[src/rtl/nlu_anf_driver.sv]
// nlu_anf_driver: loads a 64-bit nonlinear ANF mask into the NLU, then streams
// 32-bit data words through it. Each result is captured LAT cycles after its
// word is presented and queued in a result FIFO. Credits (in-flight words plus
// queued results) stop the FIFO from overflowing.
module nlu_anf_driver #(
    parameter int unsigned LAT   = 2,
    parameter int unsigned DEPTH = 4
) (
    input  logic        ck,
    input  logic        rst,
    input  logic        mask_valid,
    input  logic [63:0] mask_data,
    output logic        mask_ready,
    input  logic        in_valid,
    input  logic [31:0] in_data,
    output logic        in_ready,
    output logic        out_valid,
    output logic [31:0] out_data,
    input  logic        out_ready,
    output logic        busy,
    output logic [31:0] nlu_dinp,
    output logic        nlu_pushnl,
    output logic        nlu_mode,
    output logic        nlu_modenl,
    output logic        nlu_pushl,
    output logic        nlu_acc,
    output logic        nlu_mac,
    output logic [3:0]  nlu_sel,
    output logic [1:0]  nlu_sro,
    input  logic [31:0] nlu_dout
);
    localparam int unsigned CW = $clog2(DEPTH + 1);
    localparam int unsigned PW = $clog2(DEPTH);
    localparam logic [CW:0] DEPTH_C = (CW + 1)'(DEPTH);

    typedef enum logic [1:0] {NOMASK, LOAD, RUN, DRAIN} state_t;

    state_t         state_q;
    logic [63:0]    mask_q;
    logic [1:0]     word_q;
    logic [31:0]    dinp_q;
    logic           pushnl_q;
    logic           issue_q;
    logic [LAT-1:0] vsr_q, vsr_d;
    logic [CW-1:0]  outst_q, outst_d;
    logic [CW-1:0]  fcnt_q, fcnt_d;
    logic [PW-1:0]  wptr_q, rptr_q;
    logic [31:0]    fifo_q [DEPTH];

    logic [CW:0] credit_used;
    logic        mask_fire, in_fire, fifo_wr, fifo_rd;

    // 16-bit mask word idx, most significant word first
    function automatic logic [15:0] mask_word(input logic [63:0] m, input logic [1:0] idx);
        case (idx)
            2'd0:    return m[63:48];
            2'd1:    return m[47:32];
            2'd2:    return m[31:16];
            default: return m[15:0];
        endcase
    endfunction

    // FIFO pointers wrap at DEPTH, which need not be a power of two
    function automatic logic [PW-1:0] ptr_inc(input logic [PW-1:0] p);
        if (p == PW'(DEPTH - 1)) return '0;
        return p + 1'b1;
    endfunction

    assign credit_used = {1'b0, outst_q} + {1'b0, fcnt_q};
    assign mask_fire   = mask_valid & mask_ready;
    assign in_fire     = in_valid & in_ready;
    assign fifo_wr     = vsr_q[LAT-1];
    assign fifo_rd     = out_valid & out_ready;

    assign out_valid  = (fcnt_q != '0);
    assign out_data   = fifo_q[rptr_q];
    assign busy       = rst | (state_q != RUN) | (outst_q != '0);
    assign nlu_dinp   = dinp_q;
    assign nlu_pushnl = pushnl_q;
    assign nlu_mode   = 1'b0;
    assign nlu_modenl = 1'b0;
    assign nlu_pushl  = 1'b0;
    assign nlu_acc    = 1'b0;
    assign nlu_mac    = 1'b1;
    assign nlu_sel    = '0;
    assign nlu_sro    = '0;

    // Handshake readiness: a pending mask always blocks data, and is taken only once nothing is in flight
    always_comb begin
        mask_ready = 1'b0;
        in_ready   = 1'b0;
        if (!rst) begin
            case (state_q)
                NOMASK: mask_ready = 1'b1;
                RUN: begin
                    if (mask_valid) mask_ready = (outst_q == '0);
                    else            in_ready   = (credit_used < DEPTH_C);
                end
                default: ;
            endcase
        end
    end

    // Next values for the capture shift register and the two occupancy counters
    always_comb begin
        vsr_d    = '0;
        vsr_d[0] = issue_q;
        for (int unsigned i = 1; i < LAT; i++) vsr_d[i] = vsr_q[i-1];
        outst_d = outst_q;
        if (in_fire && !fifo_wr)      outst_d = outst_q + 1'b1;
        else if (!in_fire && fifo_wr) outst_d = outst_q - 1'b1;
        fcnt_d = fcnt_q;
        if (fifo_wr && !fifo_rd)      fcnt_d = fcnt_q + 1'b1;
        else if (!fifo_wr && fifo_rd) fcnt_d = fcnt_q - 1'b1;
    end

    // Control FSM with registered NLU drive, credit counters and FIFO pointers
    always_ff @(posedge ck) begin
        if (rst) begin
            state_q  <= NOMASK;
            mask_q   <= '0;
            word_q   <= '0;
            dinp_q   <= '0;
            pushnl_q <= 1'b0;
            issue_q  <= 1'b0;
            vsr_q    <= '0;
            outst_q  <= '0;
            fcnt_q   <= '0;
            wptr_q   <= '0;
            rptr_q   <= '0;
        end else begin
            vsr_q    <= vsr_d;
            outst_q  <= outst_d;
            fcnt_q   <= fcnt_d;
            dinp_q   <= '0;
            pushnl_q <= 1'b0;
            issue_q  <= 1'b0;
            if (fifo_wr) wptr_q <= ptr_inc(wptr_q);
            if (fifo_rd) rptr_q <= ptr_inc(rptr_q);
            case (state_q)
                NOMASK: begin
                    if (mask_fire) begin
                        mask_q   <= mask_data;
                        word_q   <= '0;
                        dinp_q   <= {16'h0, mask_data[63:48]};
                        pushnl_q <= 1'b1;
                        state_q  <= LOAD;
                    end
                end
                LOAD: begin
                    // word_q names the word on nlu_dinp this cycle; the next one is staged here
                    if (word_q == 2'd3) begin
                        state_q <= RUN;
                    end else begin
                        word_q   <= word_q + 1'b1;
                        dinp_q   <= {16'h0, mask_word(mask_q, word_q + 1'b1)};
                        pushnl_q <= 1'b1;
                    end
                end
                RUN: begin
                    if (mask_fire) begin
                        mask_q   <= mask_data;
                        word_q   <= '0;
                        dinp_q   <= {16'h0, mask_data[63:48]};
                        pushnl_q <= 1'b1;
                        state_q  <= LOAD;
                    end else if (mask_valid) begin
                        state_q <= DRAIN;
                    end else if (in_fire) begin
                        dinp_q  <= in_data;
                        issue_q <= 1'b1;
                    end
                end
                DRAIN: begin
                    if (outst_q == '0) state_q <= RUN;
                end
                default: state_q <= NOMASK;
            endcase
        end
    end

    // Result storage; reset clears occupancy, not the data words
    always_ff @(posedge ck) begin
        if (!rst && fifo_wr) fifo_q[wptr_q] <= nlu_dout;
    end

endmodule

[config.mk]
export PLATFORM = asap7
export DESIGN_NAME = nlu_anf_driver
export DESIGN_NICKNAME = d
export VERILOG_FILES = /design/src/rtl/nlu_anf_driver.sv
export SDC_FILE = /design/constraint.sdc
export NUM_CORES = 1
export LEC_CHECK = 0
export ABC_AREA = 1
export BUFFER_PORTS_ARGS = -buffer_cell BUFx2_ASAP7_75t_R
export CAP_MARGIN = 20
export CORE_ASPECT_RATIO = 0.6
export CORE_MARGIN = 1.5
export CORE_UTILIZATION = 42
export CORNER = BC
export CTS_CLUSTER_DIAMETER = 30
export CTS_CLUSTER_SIZE = 24
export DETAILED_ROUTE_END_ITERATION = 8
export SETUP_SLACK_MARGIN = 30.0
export SLEW_MARGIN = 25
export SYNTH_ARGS = -nofsm -noshare
export SYNTH_HDL_FRONTEND = slang
export SYNTH_SLANG_ARGS = --single-unit
[constraint.sdc]
# times in ps, capacitances in fF
create_clock -name ck -period 270 [get_ports ck]
set_clock_uncertainty 10 [all_clocks]
set_input_delay 40.5 -clock ck [delete_from_list [all_inputs] [get_ports ck]]
set_output_delay 40.5 -clock ck [all_outputs]
set_load 5 [all_outputs]
==> results of run 1 <==
[per-layer routing]
layer / up-vias / track usage
M2: 6592 / 0.226
M3: 757 / 0.172
M1: 4882 / -
M7: - / 0
M5: 0 / 0.0290
M4: 209 / 0.0251
M6: 0 / 0
[worst min-delay path by stage]
stage	from	to	slack, ps	cells past startpoint
after CTS	in_data[30]	nlu_dinp[30]	0.1	4
after global routing	in_data[27]	nlu_dinp[27]	0.01	4
after detailed placement	issue_q	vsr_q[0]	23	1
after floorplan	issue_q	vsr_q[0]	23	1
after global placement	issue_q	vsr_q[0]	23	1
final	in_data[27]	nlu_dinp[27]	3	4
[worst max-delay path: stages, from the launching register on]
cell and delay [ps]:
DFFHQNx2 47, BUFx6f 22, BUFx16f 18, AO21x1 15, AO21x1 17, NAND2x1 12, BUFx3 18
[sequential cells by signal, summed over array words and instances (netlist names), named ones only]
name / count
fcnt_q: 3
state_q: 2
nlu_dinp: 32
wptr_q: 2
word_q: 2
vsr_q: 2
issue_q: 1
nlu_pushnl: 1
fifo_q: 128
mask_q: 64
rptr_q: 2
outst_q: 3
[cell usage in the layout, fill, tap and decap left out, types with 7 or more instances in the layout]
cell,instances
NOR2x1,66
NAND2x2,9
DFFHQNx2,9
AO21x1,200
NAND2x1,215
TIELOx1,10
AND3x1,21
OA22x2,7
AOI21x1,43
BUFx16f,13
BUFx12f,9
OA21x2,113
BUFx6f,26
BUFx3,67
BUFx2,447
OA211x2,49
AND2x2,11
OAI21x1,12
INVx1,53
AOI22x1,11
DFFHQNx1,235
[power by group through the flow]
stage | Combinational (mW) | Sequential (mW) | Clock [mW]
2_1_floorplan | 0.967 | 1.65 | 0
3_3_place_gp | 1.14 | 1.67 | 0
3_5_place_dp | 1.14 | 1.67 | 0
4_1_cts | 1.50 | 1.63 | 0.961
5_1_grt | 1.63 | 1.63 | 0.997
6_report | 1.57 | 1.62 | 0.951
[logic make-up (layout without fill, tap and decap cells)]
group                      after synthesis  count (layout)  synth area share
DFF                                    244             244             0.451
and+or+nand+nor                        339             339             0.195
buffers and inverters                  159             633            0.0706
adders and majority gates                1               1           0.00129
other                                    2              11          0.000555
AOI/OAI and AO/OA                      438             438             0.281
[final cells by class]
cell class | count | area [um2] | share of cell area
Multi-Input combinational cell | 778 | 75.9 | 0.372
Sequential cell | 244 | 71.3 | 0.349
Timing Repair Buffer | 553 | 45.3 | 0.222
Clock buffer | 15 | 4.37 | 0.0214
Tap cell | 110 | 3.21 | 0.0157
Inverter | 64 | 3.18 | 0.0156
Tie cell | 11 | 0.481 | 0.00236
Clock inverter | 1 | 0.437 | 0.00214
[timing repair]
action,CTS,global route
gates resized for setup,101,29
hold buffers,279,3
endpoints found under the setup margin,36,44
setup buffers,12,15
pin swaps,7,20
cloned,13,1
hold endpoints to repair,229,3
[metrics by stage]
step	instances	worst slack (ps)
floorplan	1192	56.6
CTS	1757	3.90
detailed placement	1437	30.6
global placement	1437	32.4
finish	1776	4.61
global route	1776	-4.62
==> summary.md, run 1 <==
| Metric | Value |
|---|---|
| Status | finished, final reports clean |
| Area delta synth->final | 29.4% |
| Required time worst endpoint | 220 ps |
| Router iterations before antenna repair | 4 |
| Final wirelength | 3990 um |
| Clock power share | 0.229 |
| Sink Count | roughly 240 |
| Pwr Density | 20,300 mW/mm2 |
| H-Tree Level Count | 1 |
| Die Y | 18.0 um |
| Later-pin clock latency in the skew report | 64 ps |
| DR WL/cell | about 2.2 um |
| Placed Area | about 170 um2 |
| Max VDD drop | 7.20 mV |
| Ys async rst share | 0 |
| Worst Hold Slack | 2.62 ps |
| Clock-pin slew on the worst setup and hold paths | 14 ps |
| Worst Tran Pin Value | 119 ps |
| Initial Util | 0.425 |
| Max Freq | approximately 3800 MHz |
| CP endpoint kind | primary output |
| CTS tree | built |
| Synth area leader | DFFHQNx1 |
| Final Core Density | 0.550 |
| Final slew viol count | 0 |
| Boundary Pins | 213 |
| Core area | 371 um2 |
| Critical Path AT | roughly 210 ps |
| Yosys reg bits | 244 |
| Max-cap violation count | 0 |
| Remaining global-route overflow | 0 |
| Gate power share | 0.379 |
| Share of layout cells above drive strength 1 | 0.475 |
| Final Cycle Share | 0.983 |
| FP Rows | 55 |
| Crit Reg-Reg Endpoint | outst_q[2] |
| Final HPWL from detailed placement | 2520 um |
| Via density | 7.00 |
| Gpl congestion | about 0.57 |
| IO buf count | 201 |
| Number of remaining DRC errors | 0 |
| First-pass GRT wire length | roughly 6100 um |
| DR top layer | M5 |
| Startpoint types | flip-flop |
| Netlist cell types | 36 |
| Antenna cells | 0 |
| Cell Int Power | 2.77 mW |
| Leakage | roughly 140 nW |
| Final Total Pwr | 4.15 mW |
| Reg2Reg Setup Slack | around 34 ps |
| Min Tclk post-route | 265 ps |
| Largest cells by area after synthesis | DFFHQNx1 (45%), NAND2x1 (12%), AO21x1 (11%) |
| Ys Warns | 1 |
| Seq pwr share | 0.392 |
| RSZ-0062 raised after global routing | true |
| Depth of the worst register-to-register path | 12 |
| Post-Syn Area per Cell | 0.133 um2 |
| Vias in the first global route | 11,700 |
| Commonest register cell after synthesis | DFFHQNx1 |
| Setup TNS | 0 ps |
| Via count | approximately 12,000 |
| Total CTS buffers | 14 |
| Post-route ant nets | 0 |
| Hold Path Class | primary input to flip-flop |
| Total GRT Usage | 0.0925 |
| M4 WL post-DR | 383 um |
| Full die area | 505 um2 |
| Count leader, synth | DFFHQNx1 |
| Die Wd | 28.0 um |
| Max FO, Critical Path | 8 |
| Yosys top cell area share | 0.451 |
| DRT iter0 DRCs | approximately 230 |
| R2R Path Start | outst_q[1] |
| Crit Path Class | flip-flop to primary output |
| Design area | 204 um2 |
| Final setup viols | 0 |
| Filler instances | 1,889 |
| Worst Setup EP | out_data[9] |
| Endpoints failing hold | 0 |
| WL M3 | 1700 um |
| Sw Pwr | 1.38 mW |
| Synth top cells by count | DFFHQNx1 (244), NAND2x1 (218), AO21x1 (200), OA21x2 (113), BUFx2 (73) |
| Worst slew margin | 0.627 |
| Sequential share of the synthesized area | 0.451 |
| CTS max path bufs | 3 |
| Sw Ratio | 0.333 |
| NumNets Final | between 1,500 and 2,000 |
| CTS root buf | BUFx8 |
| Synth Instances | 1,183 |
| Synthesized area | 158 um2 |
| Largest net degree at the start of global routing | 58 |
| WL M2 | 1670 um |
(Power assumes the default switching activity.)
==> run 2, diff against run 1 <==
==> constraint.sdc (replaced) <==
# times in ps, capacitances in fF
create_clock -name ck -period 270 [get_ports ck]
set_clock_uncertainty 10 [all_clocks]
set_input_delay 40.5 -clock ck [delete_from_list [all_inputs] [get_ports ck]]
set_output_delay 40.5 -clock ck [all_outputs]
set_load 2 [all_outputs]
==> run 2 against run 1 <==
  * Flip-flop and latch count is the same
  * Largest cell class unchanged
  * Utilization is 0.60 points lower
  * Critical endpoint unchanged
  * Die area did not move
  * Clock power barely moved
  * Via count is 0.74% lower
  * First-iteration DRC count up 9.4%
  * Sequential share of layout area rose by 0.38 points
  * Critical path depth shrank 1
  * Power is 5.7% lower
==> summary.md, run 2 (synthesis gave the netlist of run 1 again) <==
| Metric | Value |
|---|---|
| H-Tree Level Count | 1 (unchanged) |
| CTS max path bufs | 3 (unchanged) |
| Max VDD drop | 6.20 mV (-14%) |
| Full die area | 505 um2 (unchanged) |
| DRT iter0 DRCs | 256 (+9.4%) |
| Max FO, Critical Path | 32 (+24) |
| Via count | 12,300 (-0.74%) |
| Crit Path Class | flip-flop to primary output |
| Leakage | 137 nW (-2.7%) |
| Area delta synth->final | 28.0% |
| Total CTS buffers | 14 (unchanged) |
| Final wirelength | 3940 um (-1.2%) |
| Total GRT Usage | 0.0910 (-0.00147) |
| Die Wd | 28.0 um (unchanged) |
| Seq pwr share | 0.416 (+0.024) |
| Final HPWL from detailed placement | 2550 um (+1.0%) |
| Reg2Reg Setup Slack | 34 ps (about the same) |
| Later-pin clock latency in the skew report | 64 ps (about the same) |
| Post-route ant nets | 0 (unchanged) |
| Sw Pwr | 1.26 mW (-9.0%) |
| Core area | 371 um2 (unchanged) |
| Via density | 6.99 (-0.18%) |
| First-pass GRT wire length | 5990 um (-1.2%) |
| Sw Ratio | 0.321 (-0.0118) |
| Final Core Density | 0.544 (-0.00605) |
| Crit Reg-Reg Endpoint | outst_q[2] |
| Final slew viol count | 0 (unchanged) |
| R2R Path Start | outst_q[1] |
| Required time worst endpoint | 220 ps (about the same) |
| Worst Tran Pin Value | 116 ps (-3.53 ps) |
| Min Tclk post-route | 268 ps (+2.73 ps) |
| Pwr Density | 19,400 mW/mm2 (-4.6%) |
| Hold Path Class | primary input to flip-flop |
| Initial Util | 0.425 (unchanged) |
| NumNets Final | 1,790 (-0.56%) |
| Worst slew margin | 0.638 (+0.0110) |
| DR WL/cell | 2.23 um (-0.62%) |
| Endpoints failing hold | 0 (unchanged) |
| Status | finished, final reports clean |
| Most frequent cells in the layout | BUFx2 (446), DFFHQNx1 (236), NAND2x1 (214), AO21x1 (200), OA21x2 (113) |
| Max-cap violation count | 0 (unchanged) |
| Commonest non-fill, non-tap cell in the layout | BUFx2 |
| Gpl congestion | 0.560 (-1.2%) |
| Sink Count | 244 (unchanged) |
| Inst Count DP | 1,437 (unchanged) |
| CTS tree | built |
| Remaining global-route overflow | 0 (unchanged) |
| Router iterations before antenna repair | 4 (unchanged) |
| Hold Path Cell Cnt | 4 (unchanged) |
| Gate power share | 0.341 (-0.038) |
| IO buf count | 201 (unchanged) |
| Max Freq | 3730 MHz (-1.0%) |
| Boundary Pins | 213 (unchanged) |
| Min-Delay Endpoint | nlu_dinp[31] |
| RSZ-0062 raised after global routing | true |
| Antenna cells | 0 (unchanged) |
| Share of layout cells above drive strength 1 | 0.471 (-0.00378) |
| Final Cycle Share | 0.993 (+0.0101) |
| Final setup viols | 0 (unchanged) |
| Final Total Pwr | 3.91 mW (-5.7%) |
| Depth of the worst register-to-register path | 12 (unchanged) |
| CTS root buf | BUFx8 |
| Largest net degree at the start of global routing | 58 (unchanged) |
| Cell Int Power | 2.65 mW (-4.0%) |
| Number of remaining DRC errors | 0 (unchanged) |
| HP Start | in_data[31] |
| Clock power share | 0.243 (+0.014) |
| Setup TNS | 0 ps (unchanged) |
| Vias in the first global route | 11,400 (-2.6%) |
| Post-route insts no fill | 1,766 (-0.56%) |
| Critical Path AT | 218 ps (+3 ps) |
| Largest Register | fifo_q |
| Max FFs per register | 128 (unchanged) |
| CP endpoint kind | primary output |
| Die Y | 18.0 um (unchanged) |
| Clock-pin slew on the worst setup and hold paths | 14 ps (about the same) |
| FP Rows | 55 (unchanged) |
| Startpoint types | flip-flop |
run 2: changes by cell type in the layout (fill, tap and decap cells not counted), sizes merged:
cell,before,now
INV,64,65
BUF,568,557
run 2: final cells by class:
class                           instances  area (um2)
Timing Repair Buffer                  542        43.0
Multi-Input combinational cell        778        76.0
Fill cell                            1861         169
Timing Repair inverter                  1      0.0875
Tie cell                               11       0.481
Sequential cell                       244        71.3
Clock inverter                          1       0.437
Inverter                               64        3.12
Clock buffer                           15        4.37
Tap cell                              110        3.21
run 2: metrics by stage:
| step | worst slack [ps] | instance area (um2) | hold slack, ps |
|---|---|---|---|
| after floorplan | 56.6 | 158 | 22.7 |
| after detailed placement | 34.1 | 171 | 23.0 |
| after global placement | 34.8 | 171 | 22.9 |
| after global routing | -2.98 | 202 | 0.447 |
| after CTS | 4.50 | 199 | 0.0529 |
| final | 1.88 | 202 | 3.02 |
run 2: critical path, stage by stage (launching register included):
cell      delay (ps)
DFFHQNx2          55
BUFx16f           24
AO21x1            21
AO21x1            17
NAND2x1           13
BUFx3             16
run 2: per-layer routing:
layer / GRT usage / routed length (um)
M2: 0.226 / 1670
M3: 0.166 / 1700
M4: 0.0279 / 365
M5: 0.0252 / 202
M6: 0 / 0
M7: 0 / 0
run 2: timing repair:
action                                 4_1_cts  5_1_grt
pin swaps                                    5       10
resized for setup                           69       31
setup endpoints to repair                   35       47
cloned                                       7        1
hold buffers                               279        2
endpoints found under the hold margin      230        2
setup buffers                                8       16
run 2: how the worst max path moves through the flow:
stage                         to  startpoint  slack [ps]
floorplan             outst_q[2]  outst_q[1]          57
global route         out_data[6]   flip-flop          -3
global placement      outst_q[2]  mask_valid          35
detailed placement    outst_q[2]  mask_valid          34
CTS                 out_data[15]   flip-flop           5
finish               out_data[9]   flip-flop           2
run 2: power groups by stage:
stage               combinational (mW)  clock [mW]  sequential, mW
global route                      1.40       0.996            1.63
global placement                  1.06           0            1.67
detailed placement                1.06           0            1.67
floorplan                        0.885           0            1.65
finish                            1.33       0.948            1.63
CTS                               1.30       0.961            1.63
==> run 3, diff against run 2 <==
--- a/config.mk
+++ b/config.mk
@@ -10,11 +10,12 @@
 export CAP_MARGIN = 20
 export CORE_ASPECT_RATIO = 0.6
 export CORE_MARGIN = 1.5
-export CORE_UTILIZATION = 42
+export CORE_UTILIZATION = 45
 export CORNER = BC
 export CTS_CLUSTER_DIAMETER = 30
 export CTS_CLUSTER_SIZE = 24
 export DETAILED_ROUTE_END_ITERATION = 8
+export PLACE_DENSITY = 0.68
 export SETUP_SLACK_MARGIN = 30.0
 export SLEW_MARGIN = 25
 export SYNTH_ARGS = -nofsm -noshare
==> run 3 against run 2 <==
  * Sequential power about the same
  * Final cell count is 0.34% lower
  * Global-route usage grew 0.49 points
  * Worst setup slack better by 4.9 ps
  * Via count increased by 0.22%
==> summary.md, run 3 (synthesis gave the netlist of run 1 again) <==
| Metric | Value |
|---|---|
| HP Start | in_data[24] |
| Commonest non-fill, non-tap cell in the layout | BUFx2 |
| WL M3 | 1730 um (+1.5%) |
| Gate power share | 0.346 (+0.005) |
| Cell breakdown of the critical path | BUFx6f > BUFx6f > AO21x1 > NAND2x1 > BUFx2 |
| Die Wd | 27.2 um (-3.0%) |
| Reg2Reg Setup Slack | 37 ps (+3 ps) |
| Required time worst endpoint | 220 ps (about the same) |
| RSZ-0062 raised after global routing | true |
| Number of remaining DRC errors | 0 (unchanged) |
| H-Tree Level Count | 1 (unchanged) |
| Total CTS buffers | 14 (unchanged) |
| Min Tclk post-route | 263 ps (-4.87 ps) |
| Share of layout cells above drive strength 1 | 0.469 (-0.00185) |
| Critical path's most frequent cell | BUFx6f |
| Startpoint types | flip-flop |
| R2R Path Start | word_q[1] |
| Remaining global-route overflow | 0 (unchanged) |
| Critical Path AT | 213 ps (-5 ps) |
| Boundary Pins | 213 (unchanged) |
| Max incr delay on CP | 45 ps (-9 ps) |
| Final setup viols | 0 (unchanged) |
| Vias in the first global route | 11,700 (+2.3%) |
| Seq pwr share | 0.412 (-0.004) |
| Antenna cells | 0 (unchanged) |
| Crit Path Class | flip-flop to primary output |
| Hold Path Class | primary input to flip-flop |
| Final Cycle Share | 0.975 (-0.0180) |
| CTS root buf | BUFx8 |
| Clock power share | 0.242 (about the same) |
| Endpoints failing hold | 0 (unchanged) |
| Full die area | 476 um2 (-5.8%) |
| Buffer and inverter count on the worst path | 3 (+1) |
| Cell Int Power | 2.66 mW (+0.34%) |
| Max Freq | 3800 MHz (+1.8%) |
| Most frequent cells in the layout | BUFx2 (466), DFFHQNx1 (236), NAND2x1 (214), AO21x1 (200), OA21x2 (113) |
| Min-Delay Endpoint | nlu_dinp[24] |
| Pwr Density | 19,500 mW/mm2 (+0.60%) |
| Sw Ratio | 0.322 (+0.000427) |
| Largest net degree at the start of global routing | 64 (+10%) |
| CTS tree | built |
| Crit Reg-Reg Endpoint | nlu_dinp[7] |
| Initial Util | 0.457 (+0.0318) |
| Final wirelength | 3870 um (-1.8%) |
| Later-pin clock latency in the skew report | 63 ps (about the same) |
| First-pass GRT wire length | 5910 um (-1.3%) |
| Worst slew margin | 0.631 (-0.00730) |
| NumNets Final | 1,788 (-0.11%) |
| Area delta synth->final | 27.7% |
| Router iterations before antenna repair | 4 (unchanged) |
| Max FFs per register | 128 (unchanged) |
| IO buf count | 201 (unchanged) |
| Final HPWL from detailed placement | 2440 um (-4.0%) |
| CTS max path bufs | 3 (unchanged) |
| Max VDD drop | 6.85 mV (+10%) |
| Kind of cell adding the most delay to the critical path | buffers and inverters |
| Final slew viol count | 0 (unchanged) |
| Leakage | 136 nW (-0.50%) |
| Hold Path Cell Cnt | 4 (unchanged) |
| Max FO, Critical Path | 32 (unchanged) |
| Status | finished, final reports clean |
| Total GRT Usage | 0.0959 (+0.00492) |
| M4 WL post-DR | 402 um (+10%) |
| Clock-pin slew on the worst setup and hold paths | 15 ps (about the same) |
| Via density | 7.03 (+0.56%) |
| Core area | 345 um2 (-7.0%) |
| Sw Pwr | 1.26 mW (+0.54%) |
| DRT iter0 DRCs | 203 (-21%) |
| WL M2 | 1490 um (-11%) |
| Sink Count | 244 (unchanged) |
| CP endpoint kind | primary output |
| DR WL/cell | 2.20 um (-1.5%) |
| Die Y | 17.5 um (-2.8%) |
| Worst Tran Pin Value | 118 ps (+2.34 ps) |
| Master of the slowest instance on the critical path | DFFHQNx1 |
| Depth of the worst register-to-register path | 7 (-5) |
| Post-route ant nets | 0 (unchanged) |
| Gpl congestion | 0.565 (+0.89%) |
| FP Rows | 53 (-3.6%) |
| Max-cap violation count | 0 (unchanged) |
| Setup TNS | 0 ps (unchanged) |
| Final Core Density | 0.583 (+0.0396) |
| Via count | 12,400 (+0.22%) |
| Largest Register | fifo_q |
## run 3: worst max-delay path by stage
stage | end | depth (start not counted) | slack, ps
after floorplan | outst_q[2] | 10 | 57
after global placement | nlu_dinp[13] | 10 | 32
after detailed placement | nlu_dinp[13] | 10 | 31
after CTS | out_data[6] | 6 | 8
after global routing | out_data[3] | 6 | 1
final | out_data[31] | 5 | 7
## run 3: area by class of cell
type	instances	area, um2
clock buffer	15	4.37
clock inverter	1	0.437
fill	1707	144
inverter	64	3.05
multi-input combinational	778	75.9
sequential	244	71.3
tap	106	3.09
tie	11	0.481
timing repair buffer	541	42.9
## run 3: per-stage QoR
step	cell area, um2	hold slack (ps)	std cells	power (mW)	worst slack (ps)
finish	201	3.29	1760	3.93	6.74
global route	201	1.06	1760	4.03	1.05
CTS	201	0.799	1757	3.92	8.00
detailed placement	172	23.3	1438	2.73	30.8
global placement	172	23.3	1438	2.73	32.2
floorplan	158	22.7	1192	2.53	56.6
## run 3: power by group through the flow
stage          clock network, mW  logic, mW  registers, mW
2_1_floorplan                  0      0.885           1.65
3_3_place_gp                   0       1.06           1.67
3_5_place_dp                   0       1.06           1.67
4_1_cts                    0.959       1.34           1.62
5_1_grt                    0.993       1.41           1.62
6_report                   0.950       1.36           1.62
## run 3: worst register-to-register path, stage delays in order (launching register included)
cell	delay, ps
DFFHQNx2	54
NOR2x1	25
OR3x1	42
BUFx3	32
AOI21x1	24
AOI22x1	11
AOI21x1	10
BUFx2	16
## run 3: metal layers
metal	vias to the layer above	GRT usage	part of all wire
M5	0	0.0342	0.066
M1	4858	-	-
M7	-	0	0
M6	0	0	0
M3	763	0.181	0.45
M4	208	0.0264	0.10
M2	6546	0.228	0.38
## run 3: timing repair
action                     in CTS  in global routing
setup endpoints to repair      35                 61
cloned                          7                  1
pin swaps                       6                 14
hold endpoints to repair      227                  0
resized for setup              64                 11
setup buffers                  13                  2
hold buffers                  283                  0
